File: config.mk
export PLATFORM = asap7
export DESIGN_NAME = add_sub_pipe
export DESIGN_NICKNAME = d
export VERILOG_FILES = /design/src/rtl/add_sub_pipe.sv
export SDC_FILE = /design/constraint.sdc
export NUM_CORES = 1
export LEC_CHECK = 0
export BUFFER_PORTS_ARGS = -buffer_cell BUFx4_ASAP7_75t_R
export CAP_MARGIN = 20
export CORE_MARGIN = 2
export CORE_UTILIZATION = 48
export CORNER = TC
export DETAILED_ROUTE_END_ITERATION = 10
export GPL_ROUTABILITY_DRIVEN = 1
export PLACE_DENSITY = 0.78
export SLEW_MARGIN = 20
export SYNTH_ARGS = -nofsm -noshare
export SYNTH_HDL_FRONTEND = slang
export SYNTH_SLANG_ARGS = --single-unit
export TNS_END_PERCENT = 1
File: constraint.sdc
# times in ps, capacitances in fF
create_clock -name clk -period 300 [get_ports clk]
set_input_delay 60 -clock clk [delete_from_list [all_inputs] [get_ports clk]]
set_output_delay 60 -clock clk [all_outputs]
set_load 1 [all_outputs]
File: src/rtl/add_sub_pipe.sv
// Pipelined WIDTH-bit adder/subtractor with valid/ready handshake.
// The carry chain is cut into STAGES slices; operands and partial sums travel in skew registers.
module add_sub_pipe #(
    parameter int WIDTH  = 8,
    parameter int STAGES = 2
) (
    input  logic             clk,
    input  logic             rst,
    input  logic             in_valid,
    output logic             in_ready,
    input  logic [WIDTH-1:0] a,
    input  logic [WIDTH-1:0] b,
    input  logic             cin,
    input  logic             sub,
    output logic             out_valid,
    input  logic             out_ready,
    output logic [WIDTH-1:0] sum,
    output logic             cout,
    output logic             zero,
    output logic             ovf
);

    localparam int S = WIDTH / STAGES;

    logic             vld_q   [STAGES];
    logic             vld_d   [STAGES];
    logic [WIDTH-1:0] a_q     [STAGES];
    logic [WIDTH-1:0] a_d     [STAGES];
    logic [WIDTH-1:0] b_q     [STAGES];
    logic [WIDTH-1:0] b_d     [STAGES];
    logic [WIDTH-1:0] sum_q   [STAGES];
    logic [WIDTH-1:0] sum_d   [STAGES];
    logic             carry_q [STAGES];
    logic             carry_d [STAGES];
    logic             zero_q;
    logic             zero_d;
    logic             ovf_q;
    logic             ovf_d;
    logic             msb_cin_s;
    logic             advance_s;

    // The whole pipeline moves as one; bubbles are never collapsed.
    assign advance_s = !vld_q[STAGES-1] || out_ready;

    for (genvar k = 0; k < STAGES; k++) begin : g_stage
        logic             v_in_s;
        logic [WIDTH-1:0] a_in_s;
        logic [WIDTH-1:0] b_in_s;
        logic [WIDTH-1:0] s_in_s;
        logic             c_in_s;
        logic [S:0]       slice_s;
        logic [WIDTH-1:0] s_next_s;

        if (k == 0) begin : g_first
            // Subtraction is a + ~b + 1, so B is inverted once on entry.
            assign v_in_s = in_valid;
            assign a_in_s = a;
            assign b_in_s = sub ? ~b : b;
            assign c_in_s = sub ? 1'b1 : cin;
            assign s_in_s = {WIDTH{1'b0}};
        end else begin : g_next
            assign v_in_s = vld_q[k-1];
            assign a_in_s = a_q[k-1];
            assign b_in_s = b_q[k-1];
            assign c_in_s = carry_q[k-1];
            assign s_in_s = sum_q[k-1];
        end

        assign slice_s = {1'b0, a_in_s[k*S +: S]} + {1'b0, b_in_s[k*S +: S]}
                       + {{S{1'b0}}, c_in_s};

        // Merge this stage's slice into the partial sum carried from upstream.
        always_comb begin
            s_next_s            = s_in_s;
            s_next_s[k*S +: S]  = slice_s[S-1:0];
        end

        assign vld_d[k]   = v_in_s;
        assign a_d[k]     = a_in_s;
        assign b_d[k]     = b_in_s;
        assign sum_d[k]   = s_next_s;
        assign carry_d[k] = slice_s[S];

        if (k == STAGES - 1) begin : g_last
            // Carry into the MSB recovered from the MSB's own sum bit.
            assign msb_cin_s = a_in_s[WIDTH-1] ^ b_in_s[WIDTH-1] ^ s_next_s[WIDTH-1];
        end
    end

    assign zero_d = (sum_d[STAGES-1] == {WIDTH{1'b0}});
    assign ovf_d  = msb_cin_s ^ carry_d[STAGES-1];

    // Stage registers; data only loads behind a valid so outputs stay zero after reset.
    always_ff @(posedge clk) begin
        if (rst) begin
            for (int k = 0; k < STAGES; k++) begin
                vld_q[k]   <= 1'b0;
                a_q[k]     <= {WIDTH{1'b0}};
                b_q[k]     <= {WIDTH{1'b0}};
                sum_q[k]   <= {WIDTH{1'b0}};
                carry_q[k] <= 1'b0;
            end
            zero_q <= 1'b0;
            ovf_q  <= 1'b0;
        end else if (advance_s) begin
            for (int k = 0; k < STAGES; k++) begin
                vld_q[k] <= vld_d[k];
                if (vld_d[k]) begin
                    a_q[k]     <= a_d[k];
                    b_q[k]     <= b_d[k];
                    sum_q[k]   <= sum_d[k];
                    carry_q[k] <= carry_d[k];
                end
            end
            if (vld_d[STAGES-1]) begin
                zero_q <= zero_d;
                ovf_q  <= ovf_d;
            end
        end
    end

    assign in_ready  = advance_s;
    assign out_valid = vld_q[STAGES-1];
    assign sum       = sum_q[STAGES-1];
    assign cout      = carry_q[STAGES-1];
    assign zero      = zero_q;
    assign ovf       = ovf_q;

endmodule

; ---- Word level (Yosys, flattened, before mapping)
; Memories as Yosys holds them, arrays and structs flattened.
; Index checks and enable logic that the tools add are counted.
[totals]
out_inout_bits = 13
ram_bits = 52
in_bits = 22
ff_bits = 2
n_memories = 5
[mem_list]
columns = memory, depth, word_bits, rd, rd_ports_with_merged_regs, wr, line_no
row1 = a_q, 2, 8, 1, 0, 2, 27  ; logic [WIDTH-1:0] a_q [STAGES];
row2 = b_q, 2, 8, 1, 0, 2, 29  ; logic [WIDTH-1:0] b_q [STAGES];
row3 = sum_q, 2, 8, 2, 0, 2, 31  ; logic [WIDTH-1:0] sum_q [STAGES];
row4 = carry_q, 2, 1, 2, 0, 2, 33  ; logic carry_q [STAGES];
row5 = vld_q, 2, 1, 2, 0, 2, 25  ; logic vld_q [STAGES];
[classes]
n_reduce_logical = 4
addsub = 4
bitwise = 14
mux = 25
[op_table]
columns = operator, n
row1 = $mux W8, 7
row2 = $mux W1, 18
row3 = $add A4 B4 Y5, 2
row4 = $add A5 B1 Y5, 2
row5 = $or A1 B1 Y1, 10
row6 = $logic_not A8 Y1, 1
row7 = $not A8 Y8, 1
row8 = $xor A1 B1 Y1, 3
row9 = $reduce_and A2 Y1, 1
row10 = $logic_not A1 Y1, 1
row11 = $logic_or A1 B1 Y1, 1

; ---- Logic depth before layout (Yosys ltp)
; Gate-level depths: netlist of run 1.
; An unclocked memory read counts as a cell.
[logic_depth]
word_depth = 7
mapped_depth = 9
mapped_depth_nobuf = 9

; ---- Worst setup path before layout of run 1
; OpenSTA, ideal clock, no wires.
[synth_path]
path_type = reg2reg
start = memory b_q[0][4]
end = register zero_q (netlist: zero)
path_slack_ps = -38.0
setup_ps = 20.5
required_time_ps = 279.5
path_buffers = 0
arrival_time_ps = 317.5
synth_period_minus_slack_ps = 338.0
path_stages_with_launch = 10
cell_sequence = DFFHQNx1 -> INVx1 -> FAx1 -> MAJx2 -> OAI21x1 -> FAx1 -> AND4x1 -> INVx1 -> OR5x1 -> OAI22x1
[synth_via]
elab_chain_len = 4
[synth_lines]
columns = item, line_no
row1 = start: declaration, 29
row2 = $mem_v2 Z2 W8, n/a
row3 = $add A4 B4 Y5, 69  ; assign slice_s = {1'b0, a_in_s[k*S +: S]} + {1'b0, b_in_s[k*S +: S]}
row4 = $add A5 B1 Y5, 70  ; + {{S{1'b0}}, c_in_s};
row5 = $logic_not A8 Y1, 90  ; assign zero_d = (sum_d[STAGES-1] == {WIDTH{1'b0}});
row6 = end signal: assignment, 116  ; zero_q <= zero_d;
row7 = end: declaration, 35  ; logic zero_q;
; No other way between the ends.
; A chain may end at the register's enable or synchronous reset.

==> results of run 1 <==
==> per-layer routing <==
layer  part of all wire  routed length (µm)
M6                    0                   0
M5                0.078                  26
M3                 0.47                 158
M7                    0                   0
M4                 0.10                  35
M2                 0.34                 114
==> state kept, by name (all words and copies together) (netlist names) <==
signal	cells
ovf	1
a_q	4
vld_q	2
carry_q	2
sum_q	12
zero	1
b_q	4
==> what timing repair did <==
action / CTS / global route
setup endpoints to repair: 1 / 1
setup buffers: 2 / 1
resized for setup: 1 / 2
pin swaps: 5 / 2
hold endpoints to repair: 0 / 0
==> critical path, cell delays in order (launching register included) <==
cell and delay (ps):
DFFHQNx1 61, INVx2 15, FAx1 24, MAJx2 34, OAI21x1 20, FAx1 53, AND4x1 36, INVx1 9
OR5x1 39, OAI22x1 16
==> cells in the mapped netlist, drive strengths merged <==
cell type,n
MAJ,3
INV,31
NAND2,1
NOR2,2
XOR2,5
OR2,1
AND3,1
OR3,3
OAI22,14
DFFHQN,26
BUF,5
AO21,1
AO22,10
OAI21,2
OA21,1
AND4,1
FA,6
AND2,2
XNOR2,7
AOI21,1
OA211,1
AOI22,1
OR5,1
==> where the power goes <==
| part | switching [mW] | internal, mW |
|---|---|---|
| registers | 0.00565 | 0.112 |
| clock network | 0.0295 | 0.0165 |
| logic | 0.0274 | 0.0367 |
| total | 0.0625 | 0.165 |
==> cells by family after synthesis <==
group                    synth area share
flip-flops                          0.416
AND/OR/NAND/NOR                    0.0632
XOR/XNOR                            0.106
AO/OA/AOI/OAI                       0.228
buffers and inverters              0.0984
adder cells (fa/ha/maj)            0.0888
==> cell type report <==
type	count	area, µm²
flip-flops and latches	26	7.58
repair buffers	46	4.69
inverters	31	1.41
fillers	185	12.1
clock buffers	4	0.335
multi-input cells	64	8.85
well taps	44	1.28
==> through the flow <==
| stage | instance area (µm²) | power [mW] | setup WS, ps |
|---|---|---|---|
| finish | 24.2 | 0.228 | -18.5 |
| global route | 24.2 | 0.235 | -27.7 |
| CTS | 24.0 | 0.226 | -16.5 |
| detailed placement | 23.4 | 0.183 | -23.5 |
| global placement | 23.4 | 0.182 | -15.3 |
| floorplan | 18.2 | 0.163 | -33.4 |
==> worst max path at each step <==
stage             startpoint    to
6_report       carry_q[0][0]  zero
5_1_grt        carry_q[0][0]  zero
4_1_cts            b_q[0][4]  zero
3_5_place_dp       b_q[0][4]  zero
3_3_place_gp   carry_q[0][0]  zero
2_1_floorplan  carry_q[0][0]  zero
==> results.md, run 1 <==
* Failing checks: setup timing
* Total GRT Usage at 0.0437
* Register bit total from synthesis at 26
* Leading cell type in the layout, fill and taps excluded: BUFx4
* Slew Limit Fails at 0
* Crit path time final at 319 ps
* Gr busiest metal: M3
* CTS hold repair buffers at 0
* CP Max Fanout at 2
* Clk Latency, worst-skew pair at 50 ps
* Vias/cell at 5.50
* DRC Markers at 0
* IO Pins at 35
* First drt pass iteration count at 2
* Cells after synthesis at 126
* Die area at 103 µm²
* CTS sink cnt at 26
* GR Util M3 at 0.0867
* Avg Cell Area, Syn at 0.145 µm²
* HPWL Detailed at 298 µm
* Seq/Total Area, Yosys at 0.416
* Overflow after GRT at 0
* Clk_skew at 5.45 ps
* Layout area overhead at 32.6%
* Vias post-DR at 1182
* Global-route M4 utilization at 0.0176
* Filler-free cell count of the finished design at 215
* Horiz. Die Dim at 10.2 µm
* Synth top area share at 0.416
* Worst-path clk slew at 43 ps
* Iteration-0 DRC Markers at 12
* Worst Hold Depth at 2
* Vias in the first global route at 1201
* YS warnings at 1
* Post-synth design cell area at 18.2 µm²
* Starting Density at 0.503
* Worst hold start: rst
* Worst R2R Start: carry_q[0][0]
* Synthesized Nets at 154
* Final WL at 335 µm
* Clock tree from TritonCTS: done
* TNS Setup at -18.5 ps
* Hold slack at 21.8 ps
* Placed cells at 208
* Setup Viol. Count Final at 1
* Htree depth at 1
* CTS buffer count at 3
* Clock buffer depth at 2
* VDD IR max at 3.21 mV
* DRT antenna net count at 0
* Die Y at 10.2 µm
* Slack of the worst reg-to-reg path at -19 ps
* Post-layout util at 0.667
* Setup crit end kind: register
* Peak Freq at 3140 MHz
* Rel. slew slack at 0.612
* Critical Path RT at 338 ps
* Period utilisation layout at 1.06
* Root Driver: BUFx2
* Number of max-cap violations at 0
* I/O Buffers at 34
* Largest net degree at the start of global routing at 15
* Synth area leaders: DFFHQNx1 42%, OAI22x1 11%, AO22x1 7.2%, INVx1 7.0%, FAx1 6.7%
* Rows at 22
* Commonest cells after routing, fill and taps aside: 34 x BUFx4, 27 x INVx1, 26 x DFFHQNx1
* FF-to-FF path depth at 9
* Hold EP: vld_q[0][1]
* Worst slew pin tran at 124 ps
* Worst EP arrival at 356 ps
* CP Class: register to register
* M2 Track Usage GR at 0.0830
* Worst hold path class: input port to register
* DR WL/cell at 1.56 µm
* Diodes inserted at 0
* Final nets at 200
* Netlist cell types at 26
* Share of layout cells above drive strength 1 at 0.439
* Final Hold Fails at 0
* Status: complete, but fails checks
* P_leak at 21.1 nW
* Global-route wire length before repair at 570 µm
* CP startpoint kind: register
* Power Dens Cells at 9420 mW/mm²
* Placer Congestion at 0.488
* Worst r2r dst: zero
* Synth area leader: DFFHQNx1
* RSZ-0062 raised after global routing: true
* Core area at 36.2 µm²
* Setup ws final at -18.5 ps
No activity file was read; power rests on OpenSTA's default activity.
==> run 2, diff against run 1 <==
CAP_MARGIN = default   (was 20)
HOLD_SLACK_MARGIN = 15.0   (was default)
REMOVE_ABC_BUFFERS = 1   (was default)
==> results.md, run 2 (synthesized netlist as in run 1, its figures left out) <==
* Status: complete, but fails checks
* Failing checks: setup timing
* Largest regs: sum_q (12), a_q (4), b_q (4)
* Most common cell on crit path: FAx1
* CP peak stage delay at 61 ps (about the same)
* Clk Latency, worst-skew pair at 51 ps (about the same)
* Placed cells at 211 (+1.4%)
* First drt pass iteration count at 2 (unchanged)
* Slew Limit Fails at 0 (unchanged)
* Leading cell type in the layout, fill and taps excluded: BUFx4
* Starting Density at 0.503 (unchanged)
* Placer Congestion at 0.484 (-0.76%)
* HPWL Detailed at 301 µm (+0.87%)
* Vias/cell at 5.43 (-1.3%)
* Iteration-0 DRC Markers at 13 (+1)
* Critical Path RT at 335 ps (-3 ps)
* Sw Ratio at 0.277 (+0.00189)
* Slowest library cell on the worst path: DFFHQNx1
* CP startpoint kind: register
* Crit path time final at 326 ps (+7.86 ps)
* Post-layout util at 0.667 (+0.000804)
* Register name with the most flops: sum_q
* Vias in the first global route at 1208 (+0.58%)
* Core area at 36.2 µm² (unchanged)
* Commonest cells after routing, fill and taps aside: 34 x BUFx4, 27 x INVx1, 26 x DFFHQNx1
* DRC Markers at 0 (unchanged)
* Worst hold path class: input port to register
* Setup Viol. Count Final at 1 (unchanged)
* Total GRT Usage at 0.0420 (-0.00167)
* CTS sink cnt at 26 (unchanged)
* Filler-free cell count of the finished design at 216 (+0.47%)
* Root Driver: BUFx2
* Largest net degree at the start of global routing at 15 (unchanged)
* P_leak at 21.0 nW (-0.47%)
* Htree depth at 1 (unchanged)
* Final WL at 333 µm (-0.60%)
* Share of layout cells above drive strength 1 at 0.442 (+0.00326)
* Final Hold Fails at 0 (unchanged)
* DR WL/cell at 1.54 µm (-1.1%)
* Setup ws final at -26.4 ps (-7.86 ps)
* CTS hold repair buffers at 0 (unchanged)
* Overflow after GRT at 0 (unchanged)
* VDD IR max at 3.02 mV (-5.9%)
* Worst-path clk slew at 43 ps (about the same)
* Rel. slew slack at 0.615 (+0.00291)
* Rows at 22 (unchanged)
* Layout area overhead at 32.7%
* Clk_skew at 4.65 ps (-0.798 ps)
* Number of max-cap violations at 0 (unchanged)
* IO Pins at 35 (unchanged)
* Horiz. Die Dim at 10.2 µm (unchanged)
* Vias post-DR at 1172 (-0.85%)
* Clock Power Share at 0.205 (+0.003)
* I/O Buffers at 34 (unchanged)
* CP Class: register to register
* P_int at 164 µW (-0.59%)
* Worst EP arrival at 361 ps (+5 ps)
* Period utilisation layout at 1.09 (+0.0262)
* Power Dens Cells at 9380 mW/mm² (-0.45%)
* Clock buffer depth at 2 (unchanged)
* Worst slew pin tran at 123 ps (-0.932 ps)
* Setup crit end kind: register
* Final nets at 201 (+0.50%)
* Sequential share of power at 0.517 (about the same)
* Net Sw Power at 62.7 µW (+0.35%)
* Gate power share at 0.278 (-0.003)
* Peak Freq at 3060 MHz (-2.4%)
* CTS buffer count at 3 (unchanged)
* Clock tree from TritonCTS: done
* RSZ-0062 raised after global routing: true
* DRT antenna net count at 0 (unchanged)
* Max FFs per register at 12 (unchanged)
* Global-route wire length before repair at 555 µm (-2.6%)
* CP Max Fanout at 2 (unchanged)
* Diodes inserted at 0 (unchanged)
* Crit-path cells: INVx2 -> FAx1 -> MAJx2 -> OAI21x1 -> FAx1 -> AND4x1 -> INVx1 -> OR5x1 -> OAI22x1
* Die Y at 10.2 µm (unchanged)
* Die area at 103 µm² (unchanged)
==> run 2: cell types whose count changed in the layout (fill, tap and decap cells not counted), sizes merged <==
| cell | delta |
|---|---|
| BUF | +1 |
==> run 2: repair_timing <==
item / in CTS / in global routing
endpoints found under the setup margin: 1 / 1
pin swaps: 7 / 3
gates cloned: 0 / 0
setup buffers: 1 / 0
gates resized for setup: 2 / 0
==> run 2: area by class of cell <==
cell class                 instances  area, µm²
clock buffer                       4      0.335
fill                             212       12.1
inverter                          31       1.41
multi-input combinational         64       8.85
sequential                        26       7.58
tap                               44       1.28
timing repair buffer              47       4.72
==> run 2: power groups by stage <==
stage / Combinational [mW] / Clock, mW / Sequential, mW
after floorplan: 0.0393 / 0 / 0.122
final: 0.0630 / 0.0465 / 0.117
after global routing: 0.0659 / 0.0495 / 0.118
after CTS: 0.0636 / 0.0470 / 0.117
after detailed placement: 0.0625 / 0 / 0.122
after global placement: 0.0616 / 0 / 0.122
==> run 2: worst paths after layout <==
kind,startpoint,to,slack (ps),depth (start not counted)
setup / recovery,carry_q[0][0],zero,-26,9
hold / removal,rst,vld_q[0][1],21,2
setup reg to reg,carry_q[0][0],zero,-26,9
hold reg to reg,sum_q[0][14],sum_q[0][14],51,1
==> run 2: layer usage <==
metal	global-route usage	wire, µm	vias to the layer above
M1	-	-	490
M2	0.0794	119	603
M3	0.0842	158	57
M4	0.0188	31	22
M5	0.0231	24	0
M6	0	0	0
M7	0	0	-
==> run 2: through the flow <==
| step | hold WS [ps] | setup TNS [ps] | power [mW] | area [µm²] | setup slack, ps |
|---|---|---|---|---|---|
| floorplan | 50.6 | -36.0 | 0.161 | 17.8 | -36.0 |
| global placement | 52.1 | -31.0 | 0.183 | 23.7 | -22.5 |
| detailed placement | 52.6 | -45.1 | 0.184 | 23.7 | -33.4 |
| CTS | 21.3 | -32.7 | 0.228 | 24.2 | -32.7 |
| global route | 20.2 | -40.5 | 0.233 | 24.2 | -40.5 |
| finish | 20.8 | -26.4 | 0.227 | 24.2 | -26.4 |
==> run 2: worst max-delay path: cells and delay by family, from the launching register on <==
family | cells | cell delay [ps]
flip-flops | 1 | 61
buffers and inverters | 2 | 23
adder cells (fa/ha/maj) | 3 | 114
AND/OR/NAND/NOR | 2 | 75
AO/OA/AOI/OAI | 2 | 36
==> run 3, diff against run 2 <==
CORE_MARGIN = default   (was 2)
SKIP_LAST_GASP = 1   (was default)
==> results.md, run 3 (synthesized netlist as in run 1, its figures left out) <==
* Status: complete, but fails checks
* Failing checks: setup timing
* IO Pins at 35 (unchanged)
* Seq. cell area at 7.58 µm² (unchanged)
* Setup crit end: zero
* Number of max-cap violations at 0 (unchanged)
* Max FFs per register at 12 (unchanged)
* CP startpoint kind: register
* Commonest cells after routing, fill and taps aside: 34 x BUFx4, 27 x INVx1, 26 x DFFHQNx1
* Global-route wire length before repair at 522 µm (-5.9%)
* CP Max Fanout at 2 (unchanged)
* Slew Limit Fails at 0 (unchanged)
* DRC Markers at 0 (unchanged)
* Rows at 22 (unchanged)
* Iteration-0 DRC Markers at 56 (+43)
* Largest regs: sum_q (12), a_q (4), b_q (4)
* P_int at 164 µW (-0.15%)
* Worst hold path class: input port to register
* CTS hold repair buffers at 0 (unchanged)
* CTS sink cnt at 26 (unchanged)
* CP Class: register to register
* Total GRT Usage at 0.0601 (+0.0181)
* Worst slew pin tran at 123 ps (-0.596 ps)
* M2 Track Usage GR at 0.116 (+0.0363)
* Clk Latency, worst-skew pair at 51 ps (about the same)
* RSZ-0062 raised after global routing: true
* Diodes inserted at 0 (unchanged)
* Gate power share at 0.277 (about the same)
* Worst r2r dst: zero
* Die area at 66.6 µm² (-35%)
* Setup crit end kind: register
* I/O Buffers at 34 (unchanged)
* Layout area overhead at 32.2%
* Die Y at 8.16 µm (-20%)
* Largest net degree at the start of global routing at 15 (unchanged)
* Setup Viol. Count Final at 1 (unchanged)
* Register name with the most flops: sum_q
* Sequential share of power at 0.519 (+0.002)
* Critical Path RT at 338 ps (+3 ps)
* P_leak at 20.9 nW (-0.49%)
* Pre-CTS setup slack at -32.2 ps (+1.23 ps)
* Peak Freq at 3130 MHz (+2.3%)
* Period utilisation layout at 1.06 (-0.0243)
* Global-route M4 utilization at 0.0161 (-0.00270)
* Worst-path clk slew at 43 ps (about the same)
* Overflow after GRT at 0 (unchanged)
* Final WL at 297 µm (-11%)
* Starting Density at 0.503 (unchanged)
* Leading cell type in the layout, fill and taps excluded: BUFx4
* Vias/cell at 5.54 (+2.1%)
* Power Dens Cells at 9390 mW/mm² (+0.14%)
* FF-to-FF path depth at 9 (unchanged)
* Worst R2R Start: b_q[0][4]
* First drt pass iteration count at 2 (unchanged)
* Vias in the first global route at 1235 (+2.2%)
* Vias post-DR at 1191 (+1.6%)
* Setup ws final at -19.1 ps (+7.28 ps)
* Share of layout cells above drive strength 1 at 0.439 (-0.00326)
* Worst setup path start: b_q[0][4]
* Clock Power Share at 0.204 (about the same)
* Worst EP arrival at 357 ps (-4 ps)
* Root Driver: BUFx2
* Rel. slew slack at 0.616 (+0.00186)
* Crit path time final at 319 ps (-7.28 ps)
* Net Sw Power at 62.5 µW (-0.41%)
* Placer Congestion at 0.481 (-0.62%)
* CTS buffer count at 3 (unchanged)
* Filler cells at 213 (+0.47%)
* GR Util M3 at 0.129 (+0.0443)
* Multi-input logic area at 8.85 µm² (unchanged)
* VDD IR max at 3.03 mV (+0.28%)
* Core area at 36.2 µm² (unchanged)
* Clk_skew at 5.21 ps (+0.554 ps)
* Clock tree from TritonCTS: done
* Slack of the worst reg-to-reg path at -19 ps (+7 ps)
* Sw Ratio at 0.276 (-0.000534)
* Final Hold Fails at 0 (unchanged)
* Final nets at 200 (-0.50%)
* DR WL/cell at 1.38 µm (-10%)
* Clock buffer depth at 2 (unchanged)
* HPWL Detailed at 266 µm (-12%)
* Horiz. Die Dim at 8.16 µm (-20%)
* Fin area at 24.1 µm² (-0.36%)
* Htree depth at 1 (unchanged)
* Gr busiest metal: M3
* DRT antenna net count at 0 (unchanged)
* Post-DP Area at 23.6 µm² (-0.37%)
[run 3: cell types whose count changed in the layout (fill, tap and decap cells not counted), sizes merged]
cell | before | now
BUF | 51 | 50
[run 3: metrics by stage]
stage          power [mW]  instances  TNS [ps]  utilization  hold slack (ps)
2_1_floorplan       0.161        121     -36.0            -             50.6
3_3_place_gp        0.183        210     -27.5        0.652             52.1
3_5_place_dp        0.184        210     -44.1        0.652             52.3
4_1_cts             0.228        215     -24.6        0.665             20.5
5_1_grt             0.233        215     -29.6        0.665             20.0
6_report            0.226        215     -19.1        0.665             21.2
[run 3: routing by layer]
layer	wire, µm	up-vias
M1	-	489
M4	19	19
M7	0	-
M6	0	0
M3	151	62
M2	108	621
M5	18	0
[run 3: timing repair]
item                       CTS  global route
setup endpoints to repair    1             1
pin swaps                    7             4
setup buffers                1             0
gates resized for setup      1             1
[run 3: how the worst min path moves through the flow]
stage	cells past startpoint	startpoint	to
final	2	rst	vld_q[0][1]
after global routing	2	rst	vld_q[0][1]
after CTS	2	rst	vld_q[0][1]
after detailed placement	1	zero	zero
after global placement	1	zero	zero
after floorplan	1	zero	zero
[run 3: area by class of cell]
class	count	area share
Tap cell	44	0.0532
Sequential cell	26	0.315
Multi-Input combinational cell	64	0.367
Inverter	31	0.0587
Timing Repair Buffer	46	0.192
Clock buffer	4	0.0139
[run 3: power by group through the flow]
stage / combinational (mW) / clock (mW) / sequential [mW]
2_1_floorplan: 0.0393 / 0 / 0.122
3_3_place_gp: 0.0612 / 0 / 0.122
3_5_place_dp: 0.0622 / 0 / 0.122
4_1_cts: 0.0633 / 0.0471 / 0.117
5_1_grt: 0.0655 / 0.0492 / 0.118
6_report: 0.0628 / 0.0462 / 0.117
[run 3: worst max-delay path, stage by stage, from the launching register on]
cell	delay, ps
DFFHQNx1	60
INVx2	15
FAx1	24
MAJx2	35
OAI21x1	21
FAx1	54
AND4x1	36
INVx1	9
OR5x1	39
OAI22x1	15
